## config.mk

```make
export PLATFORM = asap7
export DESIGN_NAME = mc_mips_core
export DESIGN_NICKNAME = d
export VERILOG_FILES = /design/src/rtl/mc_mips_core.sv
export SDC_FILE = /design/constraint.sdc
export NUM_CORES = 2
export LEC_CHECK = 0
export BUFFER_PORTS_ARGS = -buffer_cell BUFx2_ASAP7_75t_R
export CAP_MARGIN = 20
export CORE_UTILIZATION = 45
export CORNER = BC
export CTS_CLUSTER_DIAMETER = 5
export DETAILED_ROUTE_END_ITERATION = 7
export PLACE_DENSITY_LB_ADDON = 0.15
export SLEW_MARGIN = 40
export SYNTH_ARGS = -nofsm -noshare
export SYNTH_HDL_FRONTEND = slang
export SYNTH_SLANG_ARGS = --single-unit
```

## constraint.sdc

```tcl
# times in ps, capacitances in fF
create_clock -name CLK -period 1720 [get_ports CLK]
set_input_delay 344 -clock CLK [delete_from_list [all_inputs] [get_ports CLK]]
set_output_delay 344 -clock CLK [all_outputs]
set_load 3 [all_outputs]
```

## src/rtl/mc_mips_core.sv

```systemverilog
// mc_mips_core: multi-cycle MIPS subset core with one shared memory port.
// Supports lw, sw, R-type add/sub/and/or/slt, addi, beq and j; anything else halts.
// Optional macro INSTRET_CNT_EN adds a 32-bit retired-instruction counter port.
module mc_mips_core #(
    parameter int unsigned     XLEN     = 32,
    parameter logic [XLEN-1:0] RESET_PC = '0
) (
    input  logic            CLK,
    input  logic            rst,
    output logic            mem_req,
    output logic            mem_we,
    output logic [XLEN-1:0] mem_addr,
    output logic [XLEN-1:0] mem_wdata,
    input  logic [XLEN-1:0] mem_rdata,
    input  logic            mem_ready,
    output logic [XLEN-1:0] pc,
    output logic            instr_done,
    output logic            halted
`ifdef INSTRET_CNT_EN
    ,
    output logic [31:0]     instret
`endif
);

    localparam int unsigned NREG = 32;

    typedef enum logic [3:0] {
        BOOT, FETCH, DECODE, MEMADR, MEMRD, MEMWB, MEMWR,
        EXEC, ALUWB, ADDIEX, ADDIWB, BRANCH, JUMP, HALT
    } state_t;

    typedef enum logic [2:0] {ALU_ADD, ALU_SUB, ALU_AND, ALU_OR, ALU_SLT} alu_op_t;

    state_t          state_q, state_d;
    logic [XLEN-1:0] pc_q, pc_d;
    logic [31:0]     ir_q, ir_d;
    logic [XLEN-1:0] mdr_q, mdr_d;
    logic [XLEN-1:0] a_q, a_d;
    logic [XLEN-1:0] b_q, b_d;
    logic [XLEN-1:0] alu_out_q, alu_out_d;
    logic [XLEN-1:0] rf_q [NREG];

    logic            rf_we;
    logic [4:0]      rf_waddr;
    logic [XLEN-1:0] rf_wdata;

    logic [XLEN-1:0] alu_a, alu_b, alu_y;
    alu_op_t         alu_op;

    logic [5:0]      opcode, funct;
    logic [4:0]      rs, rt, rd;
    logic [XLEN-1:0] imm_ext;

    assign opcode  = ir_q[31:26];
    assign rs      = ir_q[25:21];
    assign rt      = ir_q[20:16];
    assign rd      = ir_q[15:11];
    assign funct   = ir_q[5:0];
    assign imm_ext = {{(XLEN-16){ir_q[15]}}, ir_q[15:0]};
    assign pc      = pc_q;

    // ALU operand/opcode selection by state: PC+4, branch target, address, execute, compare
    always_comb begin
        alu_a  = pc_q;
        alu_b  = XLEN'(4);
        alu_op = ALU_ADD;
        case (state_q)
            DECODE: alu_b = imm_ext << 2;
            MEMADR, ADDIEX: begin
                alu_a = a_q;
                alu_b = imm_ext;
            end
            EXEC: begin
                alu_a = a_q;
                alu_b = b_q;
                case (funct)
                    6'h22:   alu_op = ALU_SUB;
                    6'h24:   alu_op = ALU_AND;
                    6'h25:   alu_op = ALU_OR;
                    6'h2A:   alu_op = ALU_SLT;
                    default: alu_op = ALU_ADD;
                endcase
            end
            BRANCH: begin
                alu_a  = a_q;
                alu_b  = b_q;
                alu_op = ALU_SUB;
            end
            default: ;
        endcase
    end

    // Shared ALU; arithmetic wraps modulo 2^XLEN
    always_comb begin
        case (alu_op)
            ALU_SUB: alu_y = alu_a - alu_b;
            ALU_AND: alu_y = alu_a & alu_b;
            ALU_OR:  alu_y = alu_a | alu_b;
            ALU_SLT: alu_y = {{(XLEN-1){1'b0}}, ($signed(alu_a) < $signed(alu_b))};
            default: alu_y = alu_a + alu_b;
        endcase
    end

    // Controller: next state, datapath register updates and memory-port drive
    always_comb begin
        state_d    = state_q;
        pc_d       = pc_q;
        ir_d       = ir_q;
        mdr_d      = mdr_q;
        a_d        = a_q;
        b_d        = b_q;
        alu_out_d  = alu_out_q;
        rf_we      = 1'b0;
        rf_waddr   = rt;
        rf_wdata   = alu_out_q;
        mem_req    = 1'b0;
        mem_we     = 1'b0;
        mem_addr   = pc_q;
        mem_wdata  = b_q;
        instr_done = 1'b0;
        halted     = 1'b0;
        case (state_q)
            BOOT: state_d = FETCH;
            FETCH: begin
                mem_req = 1'b1;
                if (mem_ready) begin
                    ir_d    = mem_rdata[31:0];
                    pc_d    = alu_y;
                    state_d = DECODE;
                end
            end
            DECODE: begin
                a_d       = rf_q[rs];
                b_d       = rf_q[rt];
                alu_out_d = alu_y;
                case (opcode)
                    6'h23, 6'h2B: state_d = MEMADR;
                    6'h00:        state_d = EXEC;
                    6'h08:        state_d = ADDIEX;
                    6'h04:        state_d = BRANCH;
                    6'h02:        state_d = JUMP;
                    default:      state_d = HALT;
                endcase
            end
            MEMADR: begin
                alu_out_d = alu_y;
                state_d   = (opcode == 6'h2B) ? MEMWR : MEMRD;
            end
            MEMRD: begin
                mem_req  = 1'b1;
                mem_addr = alu_out_q;
                if (mem_ready) begin
                    mdr_d   = mem_rdata;
                    state_d = MEMWB;
                end
            end
            MEMWB: begin
                rf_we      = 1'b1;
                rf_wdata   = mdr_q;
                instr_done = 1'b1;
                state_d    = FETCH;
            end
            MEMWR: begin
                mem_req  = 1'b1;
                mem_we   = 1'b1;
                mem_addr = alu_out_q;
                if (mem_ready) begin
                    instr_done = 1'b1;
                    state_d    = FETCH;
                end
            end
            EXEC: begin
                case (funct)
                    6'h20, 6'h22, 6'h24, 6'h25, 6'h2A: begin
                        alu_out_d = alu_y;
                        state_d   = ALUWB;
                    end
                    default: state_d = HALT;
                endcase
            end
            ALUWB: begin
                rf_we      = 1'b1;
                rf_waddr   = rd;
                instr_done = 1'b1;
                state_d    = FETCH;
            end
            ADDIEX: begin
                alu_out_d = alu_y;
                state_d   = ADDIWB;
            end
            ADDIWB: begin
                rf_we      = 1'b1;
                instr_done = 1'b1;
                state_d    = FETCH;
            end
            BRANCH: begin
                if (alu_y == '0) pc_d = alu_out_q;
                instr_done = 1'b1;
                state_d    = FETCH;
            end
            JUMP: begin
                pc_d       = {pc_q[XLEN-1:28], ir_q[25:0], 2'b00};
                instr_done = 1'b1;
                state_d    = FETCH;
            end
            HALT: halted = 1'b1;
            default: state_d = HALT;
        endcase
    end

    // State and datapath registers
    always_ff @(posedge CLK or negedge rst) begin
        if (!rst) begin
            state_q   <= BOOT;
            pc_q      <= RESET_PC;
            ir_q      <= '0;
            mdr_q     <= '0;
            a_q       <= '0;
            b_q       <= '0;
            alu_out_q <= '0;
        end else begin
            state_q   <= state_d;
            pc_q      <= pc_d;
            ir_q      <= ir_d;
            mdr_q     <= mdr_d;
            a_q       <= a_d;
            b_q       <= b_d;
            alu_out_q <= alu_out_d;
        end
    end

    // Register file; r0 is never written so it always reads zero
    always_ff @(posedge CLK or negedge rst) begin
        if (!rst) begin
            for (int i = 0; i < NREG; i++) rf_q[i] <= '0;
        end else if (rf_we && (rf_waddr != 5'd0)) begin
            rf_q[rf_waddr] <= rf_wdata;
        end
    end

`ifdef INSTRET_CNT_EN
    logic [31:0] instret_q;

    // Retired-instruction counter, wraps at 2^32
    always_ff @(posedge CLK or negedge rst) begin
        if (!rst) instret_q <= '0;
        else if (instr_done) instret_q <= instret_q + 32'd1;
    end

    assign instret = instret_q;
`endif

endmodule

```

Word level (Yosys, flattened, before mapping)
Index checks and enable logic that the tools add are counted.
Operators by class
  $lt $le $gt $ge: 5
  reductions and logical operators: 26
  eq/ne operators: 32
  muxes and demuxes: 35
  bitwise gates (word level): 7
  add/subtract/negate cells: 2
Operators by type and width (number)
  $bwmux W1024: 1
  $mux W32: 11
  $bmux W32 S5: 2
  $pmux W32 S3: 2
  $demux W32 S5: 1
  $pmux W32 S4: 1
  $pmux W32 S2: 1
  $eq A6 B6 Y1 const B: 7
  $pmux W4 S9: 1
  $add A32 B32 Y32: 1
  $and A32 B32 Y32: 1
  $logic_not A32 Y1: 1
  $lt A32 B32 Y1: 1
  $or A32 B32 Y32: 1
  $sub A32 B32 Y32: 1
  $eq A4 B4 Y1 const B: 6
  $pmux W4 S5: 1
  $ge A6 B6 Y1 const B: 3
  $not A5 Y6: 3
  $eq A4 B3 Y1 const B: 4
  $mux W4: 3
  $pmux W3 S4: 1
  $ne A2 B2 Y1 const B: 5
  $reduce_or A5 Y1: 2
  other kinds (29): 46
Storage, ports and cells
  bits in registers: 1220
  word-level logic and storage cells: 147

Longest topological paths before layout
  depth in word-level cells: 8
  gate-level depth with buffers: 35
  mapped depth without buffers: 29

Least setup slack after synthesis
OpenSTA, ideal clock, no wires.
  path kind: flip-flop to flip-flop
  from: reg state_q[3]
  to: reg pc_q[11], in the netlist pc[11]
  slack: 954.7 ps
  setup time: 6.5 ps
  stages on the path, launching flop included: 35
  arrival time: 758.8 ps
  path buffers: 6
  clock period less this slack: 765.3 ps
  cell sequence: DFFASRHQNx1 -> BUFx12f -> NAND2x2 -> AO21x1 -> BUFx3 -> BUFx2 -> BUFx2 -> AND2x2 -> AO21x1 -> INVx1 -> FAx1 -> FAx1 -> INVx1 -> AO211x2 -> AND4x1 -> OR4x1 -> AO211x2 -> AND2x2 -> AO31x2 -> OAI21x1 -> MAJx2 -> MAJx2 -> FAx1 -> AOI221x1 -> AND4x1 -> NAND2x1 -> OR4x1 -> OR5x1 -> OR5x1 -> OR5x1 -> OR5x1 -> OAI21x1 -> BUFx6f -> BUFx12f -> AOI22x1
Between the ends
  longest elaborated chain between the ends: 8
  elaborated cells between the ends (all ways): 30
  classes of those cells: add/sub: 2; order compare: 1; eq/ne: 13; mux: 6; bitwise: 2; reduce/logical: 6
RTL lines
  from (decl): line 34  | state_t state_q, state_d;
  from (signal assigned): line 222  | state_q <= state_d;
  $eq A4 B4 Y1 (tied with other cells): line 67  | case (state_q)
  $reduce_or A2 Y1 (tied with other cells): line 67
  $pmux W32 S3 or $mux W32 (tied branches): line 67
  $add A32 B32 Y32 (tied with other cells): line 100  | default: alu_y = alu_a + alu_b;
  $pmux W32 S4: line 95  | case (alu_op)
  $logic_not A32 Y1: line 197  | if (alu_y == '0) pc_d = alu_out_q;
  $ne A2 B2 Y1 (no line)
  $reduce_and A3 Y1 (no line)
  to (signal assigned): line 223  | pc_q <= pc_d;
  to (decl): line 35  | logic [XLEN-1:0] pc_q, pc_d;
Parallel ways exist; a longest one is shown, timed or not. The select of a mux whose other input is x is not followed.
A chain may end at the register's enable or synchronous reset.

Final worst setup path
  from: reg state_q[0]
  to: reg pc_q[3], in the netlist pc[3]
The elaborated chain is that of the path after synthesis.

==> flow_summary.json <==
{
  "wl_per_cell_um": 3.49,
  "dp_hpwl_um": 22900,
  "post-place-ws_ps": 789,
  "cts_resized": 0,
  "vias": 94900,
  "wl_m4_um": 5500,
  "grt_pass1_wl_um": 52300,
  "place_inst": 10300,
  "r2r_slack_ps": 766,
  "dieArea_um2": 2810,
  "fmax_ghz": 1.05,
  "gp_congestion": 0.631,
  "clock_latency_ps": 104,
  "crit_top_cell": "OR5x1",
  "crit_family": "simple AND/OR/NAND/NOR gates",
  "cp.arrival_ps": 1036,
  "cts.sinks": 1188,
  "slowest_delay_ps": 107,
  "clock_path_buffers": 4,
  "drc": 0,
  "finalNonFillerCells": 10700,
  "crit_type": "flip-flop to flip-flop",
  "r2r-end": "pc[3]",
  "cp-end-kind": "flip-flop",
  "period_minus_slack_ps": 954,
  "p_comb_frac": 0.541,
  "routed_wl_um": 37400,
  "syn_inst": 9060,
  "clock_skew_ps": 16.4,
  "grt_pass1_vias": 79600,
  "start_kind": "flip-flop",
  "required_ps": 1802,
  "reg2regPathDepth": 27,
  "m2_length_um": 12600,
  "rsz0062_at_grt": "false",
  "antenna_left": 0,
  "tns_ps": 0,
  "yosys_warnings": 1,
  "async_reset_ff_frac": 1.00,
  "synth_ff_type": "DFFASRHQNx1",
  "first_pass_iters": 8,
  "worst_pin_slew_ps": 216,
  "layout.nets": 10000,
  "grt_remaining_overflow": 0,
  "power_frac_seq": 0.204,
  "syn-cell-area_um2": 1170,
  "switching_share": 0.397,
  "power_density_nw_per_um2": 7270,
  "hp-class": "flip-flop to flip-flop",
  "cts_tree": "built",
  "fin_ws_ps": 766,
  "initial_core_util": 0.453,
  "worstHoldPathCells": 2,
  "root_buffer": "BUFx16f",
  "min_to": "a_q[27]",
  "ir_worst_vdd_mv": 2.28,
  "avgSynthCellArea_um2": 0.129,
  "postCtsSetupBuffers": 0,
  "m3_length_um": 17900,
  "ys_ff_latch": 1188,
  "cts_buffers": 215,
  "viasPerCell": 8.85,
  "row_count": 188,
  "p_leak_uw": 0.780,
  "critPathSlowestCell": "DFFASRHQNx1",
  "track_usage": 0.152,
  "ys_types": 52,
  "slew_headroom": 0.326,
  "status": "finished, final reports clean",
  "drv_slew": 0,
  "switching_power_uw": 3900,
  "crit_fanout": 49,
  "fp.dieH_um": 53.0,
  "drv_cap": 0,
  "area_growth_pct": 15.2,
  "ys_seq_area_frac": 0.384,
  "clk_pin_slew_ps": 9,
  "drt-initial-drc-count": 2557,
  "setup_viol": 0,
  "fin_crit_sh": 0.555,
  "core_um2": 2590,
  "cp_num_buf_inv": 2,
  "reg2reg_from": "state_q[0]",
  "hp-start": "a_q[27]",
  "finalHoldViolations": 0,
  "p_clk_frac": 0.255,
  "antennaDiodeCount": 0,
  "grt_start_max_net_pins": 125,
  "holdBufCountCts": 0,
  "fp.dieW_um": 53.0,
  "port_buffers": 134,
  "drive_gt1_frac": 0.246,
  "power.internal_uw": 5920,
  "ioPinCount": 135,
  "htreeDepth": 4
}
## worst register-to-register path: stages (launching register included)
cell	delay, ps
DFFASRHQNx1	107
INVx2	86
OA211x2	63
AO21x1	24
NAND2x1	19
FAx1	28
FAx1	31
INVx1	17
AO211x2	20
AND4x1	17
OR4x1	36
AO211x2	23
AND2x2	18
AO31x2	21
OAI21x1	15
MAJx2	21
MAJx2	20
FAx1	21
AOI221x1	27
AND4x1	29
NAND2x1	14
OR4x1	30
OR5x1	33
OR5x1	35
OR5x1	33
OR5x1	40
OAI21x1	66
AOI22x1	49
## power by group through the flow
stage	clock network (uW)	logic [uW]	registers, uW
after floorplan	0	4460	1900
after global placement	0	5020	2010
after detailed placement	0	5160	2010
after CTS	2510	5180	2000
after global routing	2570	5450	2020
final	2510	5310	2000
## cell usage in the layout, fill, tap and decap left out, drive strengths merged, types with 180 or more instances in the layout
cell type  instances
INV              713
AND2             180
NAND2            898
TIEHI           1188
DFFASRHQN       1188
OR3              439
NOR2            1224
OA21             194
BUF              670
AO21            1605
OA211           1020
## registers in the layout, indices dropped and copies added, names as in the netlist
name / flops
pc: 32
mdr_q: 32
mem_wdata: 32
state_q: 4
a_q: 32
ir_q: 32
alu_out_q: 32
rf_q: 992
## layer usage
layer / GRT usage / up-vias / share of wire
M1: - / 31900 / -
M2: 0.353 / 53900 / 0.34
M3: 0.307 / 8213 / 0.48
M4: 0.0503 / 848 / 0.15
M5: 0.0355 / 8 / 0.036
M6: 0.000261 / 2 / 0.00024
M7: 0.000253 / - / 0.00019
## cells by family (layout without fill, tap and decap cells)
logic type,after synthesis,in the layout,synth area share
AOI/OAI and AO/OA,3205,3205,0.289
xor gates and xnor gates,80,80,0.0110
adders and majority gates,86,86,0.00994
buffers and inverters,1493,1399,0.0785
DFF,1188,1188,0.384
other,1,1188,0.0000373
and+or+nand+nor,3007,3007,0.227
## cell type report
type                    instances  area [um^2]
clock buffers                 278          104
clock inverters               110         13.9
fillers                     13100         1240
inverters                     619         27.3
multi-input cells            6378          631
flip-flops and latches       1188          450
well taps                     566         16.5
tie cells                    1188         52.0
repair buffers                392         55.4
## cell usage after synthesis, drive strengths merged, types with 4 or more instances
| master | number | area, um^2 |
|---|---|---|
| NAND2 | 898 | 78.6 |
| NOR2 | 1224 | 107 |
| AND4 | 32 | 3.27 |
| OR3 | 439 | 38.4 |
| AND5 | 4 | 0.467 |
| AO21 | 1605 | 140 |
| OA211 | 1020 | 119 |
| AOI22 | 21 | 3.06 |
| OA21 | 194 | 19.8 |
| NOR3 | 8 | 1.28 |
| AO31 | 5 | 1.17 |
| AO32 | 4 | 0.467 |
| OR2 | 27 | 2.36 |
| AND3 | 144 | 12.6 |
| MAJ | 81 | 10.6 |
| OA31 | 11 | 2.41 |
| AOI21 | 68 | 7.93 |
| AO221 | 25 | 3.65 |
| OA22 | 43 | 6.27 |
| OAI22 | 93 | 13.6 |
| AOI221 | 25 | 5.10 |
| DFFASRHQN | 1188 | 450 |
| OR5 | 11 | 1.28 |
| AND2 | 180 | 15.9 |
| AO211 | 35 | 8.16 |
| AOI211 | 13 | 2.27 |
| BUF | 874 | 64.8 |
| INV | 619 | 27.2 |
| FA | 5 | 1.02 |
| OAI21 | 27 | 3.15 |
| AO22 | 8 | 1.05 |
| NAND3 | 6 | 0.962 |
| XOR2 | 12 | 1.94 |
| OR4 | 34 | 3.47 |
| XNOR2 | 68 | 10.9 |
## per-stage QoR
| stage | hold slack (ps) | util | total power (uW) | instance area [um^2] |
|---|---|---|---|---|
| final | 50.2 | 0.522 | 9820 | 1350 |
| after global routing | 52.1 | 0.522 | 10000 | 1350 |
| after CTS | 50.2 | 0.515 | 9690 | 1330 |
| after detailed placement | 49.1 | 0.470 | 7170 | 1220 |
| after global placement | 49.0 | 0.463 | 7030 | 1200 |
| after floorplan | 45.7 | - | 6360 | 1220 |
## worst max-delay path by stage
stage | from | end | slack [ps] | depth (start not counted)
2_1_floorplan | state_q[3] | pc[11] | 955 | 34
3_3_place_gp | state_q[2] | pc[1] | 652 | 23
3_5_place_dp | state_q[0] | pc[0] | 789 | 27
4_1_cts | state_q[1] | pc[4] | 781 | 28
5_1_grt | state_q[1] | pc[0] | 754 | 28
6_report | state_q[0] | pc[3] | 766 | 27
(Power assumes the default switching activity.)
